File: config.mk
export PLATFORM = asap7
export DESIGN_NAME = nbit1x4_demux_reg
export DESIGN_NICKNAME = d
export VERILOG_FILES = /design/src/rtl/nbit1x4_demux_reg.sv
export SDC_FILE = /design/constraint.sdc
export NUM_CORES = 1
export LEC_CHECK = 0
export ABC_AREA = 1
export BUFFER_PORTS_ARGS = -buffer_cell BUFx2_ASAP7_75t_R
export CORE_ASPECT_RATIO = 1.25
export CORE_UTILIZATION = 48
export CORNER = BC
export CTS_CLUSTER_DIAMETER = 15
export DETAILED_ROUTE_END_ITERATION = 8
export PLACE_DENSITY = 0.81
export SETUP_SLACK_MARGIN = 30.0
export SYNTH_ARGS = -nofsm -noshare
export SYNTH_HDL_FRONTEND = slang
export SYNTH_SLANG_ARGS = --single-unit
File: constraint.sdc
# times in ps, capacitances in fF
create_clock -name clk -period 200 [get_ports clk]
set_clock_uncertainty 5 [all_clocks]
set_input_delay 50 -clock clk [delete_from_list [all_inputs] [get_ports clk]]
set_output_delay 50 -clock clk [all_outputs]
set_load 10 [all_outputs]
File: src/rtl/nbit1x4_demux_reg.sv
`default_nettype none
// ============================================================================
//  Module   : nbit1x4_demux_reg
//  Purpose  : Registered n-bit 1-to-4 demultiplexer with valid/ready
//             handshaking. One input word is steered to one of four output
//             channels by S. Each channel owns a one-entry holding register,
//             so a stalled consumer only blocks traffic addressed to itself.
//  Config   : `define DEMUX_DLV_CNT_EN adds one delivery counter per channel
//             (CNT_W bits, wrapping). Without it, dlv_cnt is tied to zero and
//             no counter flops exist.
//  Revision : 1.0  initial release
// ============================================================================
module nbit1x4_demux_reg #(
    parameter int n     = 8,
    parameter int CNT_W = 8
) (
    input  logic               clk,
    input  logic               rst,
    input  logic [n-1:0]       D,
    input  logic [1:0]         S,
    input  logic               in_valid,
    output logic               in_ready,
    output logic [n-1:0]       Y0,
    output logic [n-1:0]       Y1,
    output logic [n-1:0]       Y2,
    output logic [n-1:0]       Y3,
    output logic [3:0]         out_valid,
    input  logic [3:0]         out_ready,
    output logic [4*CNT_W-1:0] dlv_cnt
);

    // Per-channel holding registers; unpacked so each channel's flops have
    // exactly one driving process.
    logic [n-1:0] r_y     [4];
    logic         r_valid [4];

    logic         w_accept;
    logic [3:0]   w_load;
    logic [3:0]   w_deliver;

    // A channel can take a word when empty, or when its current word leaves
    // on the same edge (full-throughput pass-through).
    assign in_ready = ~r_valid[S] | out_ready[S];
    assign w_accept = in_valid & in_ready;

    // One-hot load strobe for the selected channel and per-channel deliver.
    always_comb begin
        w_load = 4'b0000;
        if (w_accept) begin
            w_load[S] = 1'b1;
        end
        for (int k = 0; k < 4; k++) begin
            w_deliver[k] = r_valid[k] & out_ready[k];
        end
    end

    for (genvar k = 0; k < 4; k++) begin : g_ch
        // Channel k: load wins over deliver so a simultaneous pair keeps the
        // channel full; a lone deliver empties it and leaves the data alone.
        always_ff @(posedge clk or posedge rst) begin
            if (rst) begin
                r_y[k]     <= '0;
                r_valid[k] <= 1'b0;
            end else if (w_load[k]) begin
                r_y[k]     <= D;
                r_valid[k] <= 1'b1;
            end else if (w_deliver[k]) begin
                r_valid[k] <= 1'b0;
            end
        end
    end

    assign Y0        = r_y[0];
    assign Y1        = r_y[1];
    assign Y2        = r_y[2];
    assign Y3        = r_y[3];
    assign out_valid = {r_valid[3], r_valid[2], r_valid[1], r_valid[0]};

`ifdef DEMUX_DLV_CNT_EN
    logic [CNT_W-1:0] r_cnt [4];

    for (genvar k = 0; k < 4; k++) begin : g_cnt
        // Count words handed to consumer k; natural wrap at 2^CNT_W.
        always_ff @(posedge clk or posedge rst) begin
            if (rst) begin
                r_cnt[k] <= '0;
            end else if (w_deliver[k]) begin
                r_cnt[k] <= r_cnt[k] + 1'b1;
            end
        end
        assign dlv_cnt[k*CNT_W +: CNT_W] = r_cnt[k];
    end
`else
    assign dlv_cnt = '0;
`endif

endmodule
`default_nettype wire

==> results of run 1 <==
per-layer routing:
metal / share of wire [%] / vias up
M5: 4.7 / 0
M4: 9.4 / 49
M1: - / 969
M3: 53 / 190
M2: 32 / 1511
M6: 0 / 0
M7: 0 / -
worst register-to-register path: stages, from the launching register on:
cell and delay, ps:
DFFASRHQNx1 56, NOR2x1 14, OAI21x1 11, NAND2x1 13, BUFx3 16, AOI21x1 16, BUFx3 20, BUFx12f 18
NAND3x2 11, NAND2x2 9
cells in the mapped netlist:
cell type    instances  area share (%)
AND2x2               1            0.24
AND2x4               1            0.39
AOI21x1              5             1.6
BUFx12f              1            0.71
BUFx2               41             8.1
BUFx3                4            0.95
BUFx6f               3             1.2
DFFASRHQNx1         36              37
INVx1               42             5.0
INVx2                6            0.95
INVx3                1            0.20
NAND2x1             15             3.5
NAND2x2             26              10
NAND3x1             32              14
NOR2x1              10             2.4
NOR2x2               1            0.39
OAI21x1             37              12
OAI22x1              4             1.6
TIEHIx1              1            0.12
TIELOx1              1            0.12
flip-flops by register name, summed over array words and instances, names as in the netlist:
signal,count
Y2,8
Y3,8
Y1,8
out_valid,4
Y0,8
area by class of cell:
cell class | instances | area [µm²] | share of cell area, %
tap | 72 | 2.10 | 3.67
timing repair buffer | 117 | 13.3 | 23.3
clock buffer | 8 | 1.01 | 1.76
sequential | 36 | 13.6 | 23.9
inverter | 49 | 2.84 | 4.97
tie | 68 | 2.97 | 5.20
multi-input combinational | 132 | 21.3 | 37.2
worst paths after layout:
check,cells after the start,startpoint,slack [ps],to
max,5,out_valid[3]$_DFFE_PP0P_,-15,in_ready
min,2,out_ready[3],11,out_valid[3]$_DFFE_PP0P_
max reg2reg,9,out_valid[3]$_DFFE_PP0P_,-0.4,Y1[1]$_DFFE_PP0P_
min reg2reg,3,Y0[2]$_DFFE_PP0P_,45,Y0[2]$_DFFE_PP0P_
max in group asynchronous,3,rst,110,Y2[1]$_DFFE_PP0P_
min in group asynchronous,2,rst,17,Y2[4]$_DFFE_PP0P_
cells by family (layout without fill, tap and decap cells):
family / after synthesis / in the layout
compound gates: 46 / 46
simple gates: 86 / 86
flops: 36 / 36
other cells: 2 / 68
buf+inv: 98 / 174
per-stage QoR:
step / std cells / TNS, ps
final: 482 / -15.2
after CTS: 449 / -15.8
after floorplan: 334 / -55.7
after detailed placement: 428 / -428
after global placement: 428 / -398
after global routing: 482 / -136
power groups by stage:
stage	sequential (mW)	clock [mW]	combinational (mW)
2_1_floorplan	0.310	0	0.488
6_report	0.317	0.221	0.806
5_1_grt	0.319	0.228	0.827
3_3_place_gp	0.311	0	0.557
3_5_place_dp	0.311	0	0.561
4_1_cts	0.311	0.218	0.720
what timing repair did:
item,CTS,global route
resized for setup,187,10
hold endpoints to repair,0,0
setup buffers,8,33
gates cloned,5,0
pin swaps,54,6
setup endpoints to repair,71,73
hold buffers,0,0
==> results.json, run 1 <==
{
  "drt-m2-wl_um": 295,
  "intPower_mw": 0.714,
  "syn_area_per_cell_um2": 0.138,
  "ys_ff_latch": 36,
  "whs_ps": 10.7,
  "use_m4_pct": 2.49,
  "worstMarginPinSlew_ps": 81.7,
  "crit_chain": "NOR2x1 > OAI21x1 > NAND2x1 > NAND2x2 > BUFx6f",
  "die-area_um2": 116,
  "synth_compound_area_share_pct": 14.8,
  "die-height_um": 11.8,
  "crit_type": "register to output pin",
  "yosys_warnings": 1,
  "dr_wl_m4_um": 86,
  "max_freq_ghz": 4.66,
  "synth_xor_area_share_pct": 0,
  "via_per_inst": 5.64,
  "htree_num_levels": 2,
  "ant_nets": 0,
  "gp_congestion": 0.520,
  "coreArea_um2": 75.6,
  "drive_gt1_share_pct": 56.3,
  "grt_pass1_wl_um": 1300,
  "setup_viol": 3,
  "dr_wl_m3_um": 487,
  "hpwl_um": 542,
  "row_count": 36,
  "critPathLaunchType": "register",
  "cts-buffers-inserted": 5,
  "worstSetupEndpointType": "output pin",
  "worst-path-buf-inv": 1,
  "syn_to_final_growth_pct": 54.5,
  "first_iter_violations": 22,
  "wl_per_cell_um": 1.89,
  "clockPowerShare_pct": 16.5,
  "total_power_mw": 1.34,
  "crit_fanout": 3,
  "pin_count": 86,
  "critPathTopFamily": "flip-flops",
  "cp.required_ps": 145,
  "place_ws_ps": -15.5,
  "layout_commonest_cell": "BUFx3",
  "start_util_pct": 49.0,
  "grtUsagem2_pct": 18.7,
  "hold_violations": 0,
  "finalCriticalPeriod_ps": 215,
  "peakVddDrop_mv": 6.00,
  "clk_path_buf_depth": 2,
  "netSwitchingFraction_pct": 46.9,
  "fin_util_pct": 75.7,
  "max_stage_delay_ps": 56,
  "num_vias": 2719,
  "seq_power_share_pct": 23.6,
  "cp.arrival_ps": 160,
  "max_cap_violations": 0,
  "slew_violations": 0,
  "cts_root_buf": "BUFx2",
  "final.setup.worst_slack_ps": -14.8,
  "synth_comb_area_leader": "simple AND/OR/NAND/NOR gates",
  "combPwrFrac_pct": 60.0,
  "violations": "setup timing",
  "synthAdderAreaFrac_pct": 0,
  "clk_pin_slew_ps": 24,
  "synth-simple-area-share_pct": 31.0,
  "hold_class": "input port to register",
  "synthCells": 268,
  "fin_crit_sh_pct": 107,
  "crit_slowest_cell": "DFFASRHQNx1",
  "grt_util_m3_pct": 18.5,
  "outcome": "finished with violations",
  "layout_common_cells": "BUFx3, BUFx6f, INVx2",
  "dpl_cell_area_um2": 43.9,
  "grt_max_degree": 26,
  "p_leak_nw": 32.2,
  "p_per_area_nw_per_um2": 23500,
  "top_usage_layer": "M2",
  "grt_overflow": 0,
  "routed_wl_um": 913,
  "io_buffer_count": 53,
  "cts_tree": "done",
  "track_usage_pct": 8.79,
  "grt_pass1_vias": 2538,
  "die_w_um": 9.85,
  "design_area_um2": 57.2,
  "power_switching_mw": 0.630,
  "netlist_area_um2": 37.0,
  "fill_cells": 319,
  "worst_slew_margin_rel_pct": 74.5,
  "grt_setup_unrepaired": "yes",
  "synth_cell_type_count": 20,
  "nets": 426,
  "drcViolationCount": 0,
  "clkSinkCount": 36,
  "diodes": 0,
  "seq_area_frac_synth_pct": 36.9,
  "clkLatencyLatePin_ps": 40,
  "drtPass1Iterations": 2
}
Power figures use the tool's default switching activity.
==> run 2: changes to the inputs <==
--- a/config.mk
+++ b/config.mk
@@ -6,7 +6,7 @@
 export NUM_CORES = 1
 export LEC_CHECK = 0
 export ABC_AREA = 1
-export BUFFER_PORTS_ARGS = -buffer_cell BUFx2_ASAP7_75t_R
+export BUFFER_PORTS_ARGS = -buffer_cell BUFx4_ASAP7_75t_R
 export CORE_ASPECT_RATIO = 1.25
 export CORE_UTILIZATION = 48
 export CORNER = BC
==> results.json, run 2 (synthesized netlist as in run 1, its figures left out) <==
{
  "r2r_slack_ps": -9,
  "cp.required_ps": 145,
  "coreArea_um2": 75.6,
  "max_cap_violations": 0,
  "drtPass1Iterations": 2,
  "slew_violations": 0,
  "clkSinkCount": 36,
  "grt_pass1_wl_um": 1250,
  "fin_crit_sh_pct": 106,
  "start_util_pct": 49.0,
  "holdPathStages": 2,
  "grt_max_degree": 15,
  "p_per_area_nw_per_um2": 22500,
  "syn_to_final_growth_pct": 52.6,
  "outcome": "finished with violations",
  "register_area_um2": 13.6,
  "htree_num_levels": 2,
  "crit_chain": "NOR2x1 > OAI21x1 > NAND2x1 > NAND2x2 > BUFx6f",
  "track_usage_pct": 8.52,
  "die-area_um2": 116,
  "grt_setup_unrepaired": "yes",
  "io_buffer_count": 53,
  "nets": 434,
  "r2r_end": "Y3[3]$_DFFE_PP0P_",
  "design_area_um2": 56.5,
  "cts-buffers-inserted": 5,
  "critPathLaunchType": "register",
  "wl_per_cell_um": 1.69,
  "via_per_inst": 5.50,
  "holdBufCountCts": 0,
  "holdCritStartpoint": "out_ready[0]",
  "hold_violations": 0,
  "hold_class": "input port to register",
  "ant_nets": 0,
  "pin_count": 86,
  "reg2reg_depth": 11,
  "setup_viol": 13,
  "clk_pin_slew_ps": 26,
  "layout_commonest_cell": "BUFx3",
  "worstMarginPinSlew_ps": 83.4,
  "worst_slew_margin_rel_pct": 73.9,
  "final.setup.worst_slack_ps": -12.5,
  "clkLatencyLatePin_ps": 39,
  "die-height_um": 11.8,
  "timing.rr.start": "out_valid[1]$_DFFE_PP0P_",
  "die_w_um": 9.85,
  "grt_overflow": 0,
  "drive_gt1_share_pct": 53.6,
  "gp_congestion": 0.525,
  "cts_root_buf": "BUFx2",
  "first_iter_violations": 17,
  "hpwl_um": 545,
  "row_count": 36,
  "max_freq_ghz": 4.71,
  "fill_cells": 328,
  "cts_tree": "done",
  "drcViolationCount": 0,
  "p_leak_nw": 32.0,
  "diodes": 0,
  "clk_path_buf_depth": 2,
  "finalCriticalPeriod_ps": 213,
  "routed_wl_um": 826,
  "cp.arrival_ps": 158,
  "whs_ps": 14.2,
  "crit_type": "register to output pin",
  "tns_ps": -93.1,
  "violations": "setup timing",
  "dpl_cell_area_um2": 45.3,
  "crit_fanout": 2,
  "layout_common_cells": "BUFx3, BUFx6f, INVx2",
  "worstSetupEndpointType": "output pin",
  "crit_slowest_cell": "DFFASRHQNx1",
  "grt_pass1_vias": 2555,
  "num_vias": 2696,
  "multi_input_area_um2": 19.2,
  "holdPathEnd": "out_valid[0]$_DFFE_PP0P_",
  "max_stage_delay_ps": 51,
  "peakVddDrop_mv": 6.84
}
[run 2: cell types whose count changed in the layout (fill, tap and decap cells not counted), sizes merged]
cell	delta
BUF	+8
[run 2: per-layer routing]
| metal | share of wire, % | routed length (µm) | GRT usage (%) |
|---|---|---|---|
| M6 | 0 | 0 | 0 |
| M2 | 32 | 263 | 16.9 |
| M3 | 54 | 444 | 18.7 |
| M5 | 5.7 | 47 | 3.52 |
| M7 | 0 | 0 | 0 |
| M4 | 8.7 | 72 | 2.36 |
[run 2: layout make-up]
type,instances,share of cell area [%]
tie cells,68,5.27
multi-input cells,132,34.1
flip-flops and latches,36,24.2
well taps,72,3.72
inverters,49,5.06
clock buffers,8,1.21
repair buffers,125,26.5
[run 2: critical path: cells and delay by family, from the launching register on]
kind / cells / cell delay (ps)
AND/OR/NAND/NOR: 3 / 39
flip-flops: 1 / 51
buffers and inverters: 1 / 17
AO/OA/AOI/OAI: 1 / 10
[run 2: per-stage QoR]
stage	std cells	worst slack, ps	power [mW]	util (%)
floorplan	334	-2.34	0.797	-
global placement	427	-12.9	0.906	59.9
detailed placement	427	-14.3	0.910	59.9
CTS	459	-9.37	1.17	69.8
global route	490	-17.6	1.30	74.7
finish	490	-12.5	1.27	74.7
[run 2: worst max-delay path by stage]
| stage | from | endpoint | slack [ps] | cells after the start |
|---|---|---|---|---|
| floorplan | out_valid[3]$_DFFE_PP0P_ | Y2[0]$_DFFE_PP0P_ | -2 | 8 |
| global placement | S[0] | in_ready | -13 | 7 |
| detailed placement | S[0] | in_ready | -14 | 7 |
| CTS | out_valid[2]$_DFFE_PP0P_ | in_ready | -9 | 5 |
| global route | out_valid[0]$_DFFE_PP0P_ | in_ready | -18 | 5 |
| finish | out_valid[0]$_DFFE_PP0P_ | in_ready | -13 | 5 |
[run 2: what timing repair did]
action                     4_1_cts  5_1_grt
pin swaps                       21       26
setup buffers                   19       31
setup endpoints to repair       69       73
gates cloned                     5        0
gates resized for setup        122       36
[run 2: power breakdown]
part           switching [mW]  leakage, nW  internal [mW]
Sequential             0.0302         4.06          0.285
Combinational           0.487         27.5          0.308
Clock                  0.0904        0.457         0.0688
Total                   0.608         32.0          0.662
==> run 3: changes to the inputs <==
--- a/config.mk
+++ b/config.mk
@@ -5,14 +5,14 @@
 export SDC_FILE = /design/constraint.sdc
 export NUM_CORES = 1
 export LEC_CHECK = 0
-export ABC_AREA = 1
 export BUFFER_PORTS_ARGS = -buffer_cell BUFx4_ASAP7_75t_R
 export CORE_ASPECT_RATIO = 1.25
-export CORE_UTILIZATION = 48
+export CORE_UTILIZATION = 45
 export CORNER = BC
 export CTS_CLUSTER_DIAMETER = 15
+export CTS_CLUSTER_SIZE = 8
 export DETAILED_ROUTE_END_ITERATION = 8
-export PLACE_DENSITY = 0.81
+export PLACE_DENSITY = 0.8
 export SETUP_SLACK_MARGIN = 30.0
 export SYNTH_ARGS = -nofsm -noshare
 export SYNTH_HDL_FRONTEND = slang
==> results.json, run 3 <==
{
  "setup_viol": 1,
  "io_buffer_count": 53,
  "worst_slew_margin_rel_pct": 71.8,
  "crit_path_end": "in_ready",
  "drt-m2-wl_um": 190,
  "synth.most_common_cell": "INVx1",
  "synth.top_cells.by_count": "INVx1, DFFASRHQNx1, BUFx2",
  "die-height_um": 10.9,
  "crit_fanout": 2,
  "max_stage_delay_ps": 45,
  "top_layer_used": "M5",
  "max_freq_ghz": 4.45,
  "violations": "setup timing",
  "syn_to_final_growth_pct": 44.0,
  "yosysTopAreaCell": "DFFASRHQNx1",
  "syn_area_per_cell_um2": 0.133,
  "cts_root_buf": "BUFx2",
  "whs_ps": 25.6,
  "grt_setup_unrepaired": "yes",
  "clkSinkCount": 36,
  "hold_class": "input port to register",
  "dr_wl_m3_um": 328,
  "netlist_area_um2": 28.4,
  "synthArstFlopShare_pct": 100,
  "place_ws_ps": -14.6,
  "register_area_um2": 13.6,
  "crit_type": "register to output pin",
  "grt_pass1_wl_um": 969,
  "ant_nets": 0,
  "row_count": 32,
  "drcViolationCount": 0,
  "die_w_um": 9.10,
  "synth_compound_area_share_pct": 19.5,
  "coreArea_um2": 61.1,
  "fin_crit_sh_pct": 112,
  "htree_num_levels": 2,
  "r2r_slack_ps": 29,
  "timing.rr.start": "out_valid[3]$_DFFE_PP0P_",
  "finalCriticalPeriod_ps": 225,
  "dr_wl_m4_um": 72,
  "ys_ff_latch": 36,
  "synth_xor_area_share_pct": 0,
  "cts_tree": "done",
  "max_cap_violations": 0,
  "cp.arrival_ps": 170,
  "seq_area_frac_synth_pct": 48.1,
  "crit_slowest_cell": "DFFASRHQNx1",
  "first_iter_violations": 26,
  "drive_gt1_share_pct": 45.3,
  "synth_comb_area_leader": "buffers and inverters",
  "yosys_warnings": 1,
  "total_power_mw": 1.10,
  "routed_wl_um": 625,
  "clk_pin_slew_ps": 26,
  "fill_cells": 334,
  "p_per_area_nw_per_um2": 26900,
  "wl_per_cell_um": 1.58,
  "clk_path_buf_depth": 2,
  "yosys-top-cells-area": "DFFASRHQNx1, BUFx2, OA21x2",
  "netlist.area_leader.share_pct": 48.1,
  "cts-buffers-inserted": 5,
  "cp-startpoint": "out_valid[0]$_DFFE_PP0P_",
  "worst-path-buf-inv": 1,
  "critPathLaunchType": "register",
  "reg2reg_depth": 7,
  "p_leak_nw": 22.0,
  "start_util_pct": 46.4,
  "final.setup.worst_slack_ps": -24.8,
  "track_usage_pct": 7.80,
  "grt_max_degree": 37,
  "crit_chain": "OR3x1 > OA211x2 > AO21x2 > BUFx6f",
  "crit_cells": 4,
  "synth_cell_type_count": 24,
  "synth-simple-area-share_pct": 11.4,
  "gp_congestion": 0.518,
  "worstSetupEndpointType": "output pin",
  "num_vias": 2206,
  "nets": 347,
  "clkLatencyLatePin_ps": 37,
  "cp.required_ps": 145,
  "grt_pass1_vias": 2132,
  "synthCells": 214,
  "hold_violations": 0,
  "multi_input_area_um2": 8.76,
  "r2r_end": "Y3[2]$_DFFE_PP0P_",
  "peakVddDrop_mv": 5.36,
  "layout_commonest_cell": "BUFx6f",
  "synthAdderAreaFrac_pct": 0,
  "critPathTopFamily": "compound AO/OA/AOI/OAI gates",
  "synthFlopType": "DFFASRHQNx1",
  "worstMarginPinSlew_ps": 90.1,
  "pin_count": 86,
  "via_per_inst": 5.58,
  "diodes": 0,
  "hpwl_um": 474,
  "outcome": "finished with violations",
  "grt_overflow": 0,
  "layout_common_cells": "BUFx6f, DFFASRHQNx1, TIEHIx1",
  "slew_violations": 0,
  "die-area_um2": 99.0,
  "drtPass1Iterations": 2
}
## run 3: cell types whose count changed in the layout (fill, tap and decap cells not counted), sizes merged, moves of 8 or more
cell   previous run  this run
OAI21            37         1
AO21              0        18
NAND2            41         4
OR5               0         8
AND5              0         8
NOR2             11         2
NAND3            32         0
OA21              0        25
BUF             133        94
## run 3: cell families after synthesis
kind of cell,after synthesis
AOI/OAI and AO/OA,55
buffers and inverters,92
DFF,36
other,2
and+or+nand+nor,29
## run 3: layout make-up
class,count,share of cell area (%)
Multi-Input combinational cell,84,21.4
Sequential cell,36,33.4
Tap cell,64,4.57
Tie cell,68,7.28
Clock buffer,7,1.75
Clock inverter,1,0.178
Timing Repair Buffer,87,25.3
Inverter,48,6.06
## run 3: worst min-delay path by stage
stage / startpoint / to / slack (ps) / cells after the start
3_5_place_dp: Y2[2]$_DFFE_PP0P_ / Y2[2]$_DFFE_PP0P_ / 35 / 1
6_report: D[0] / Y1[0]$_DFFE_PP0P_ / 26 / 2
2_1_floorplan: Y2[0]$_DFFE_PP0P_ / Y2[0]$_DFFE_PP0P_ / 33 / 1
5_1_grt: D[1] / Y3[1]$_DFFE_PP0P_ / 25 / 2
4_1_cts: out_ready[3] / out_valid[3]$_DFFE_PP0P_ / 26 / 3
3_3_place_gp: Y2[7]$_DFFE_PP0P_ / Y2[7]$_DFFE_PP0P_ / 35 / 1
## run 3: metal layers
layer | vias up | track usage [%]
M2 | 1174 | 14.9
M6 | 0 | 0
M1 | 822 | -
M4 | 54 | 3.84
M5 | 0 | 2.97
M7 | - | 0
M3 | 156 | 16.4
## run 3: stage by stage
| stage | std cells | TNS (ps) | area (µm²) | utilization (%) |
|---|---|---|---|---|
| after floorplan | 280 | 0 | 31.4 | - |
| after global placement | 368 | -14.1 | 36.3 | 59.3 |
| after detailed placement | 368 | -14.6 | 36.3 | 59.3 |
| after CTS | 388 | -23.5 | 39.0 | 63.8 |
| after global routing | 395 | -29.2 | 40.9 | 66.9 |
| final | 395 | -24.8 | 40.9 | 66.9 |
## run 3: where the power goes
part | internal, mW | switching, mW | total (mW)
logic | 0.241 | 0.357 | 0.598
registers | 0.305 | 0.0232 | 0.329
clock network | 0.0813 | 0.0920 | 0.173
total | 0.628 | 0.472 | 1.10
## run 3: what timing repair did
action	CTS	global route
cloned	0	0
pin swaps	2	11
hold buffers	0	0
setup endpoints to repair	37	37
gates resized for setup	52	47
setup buffers	12	7
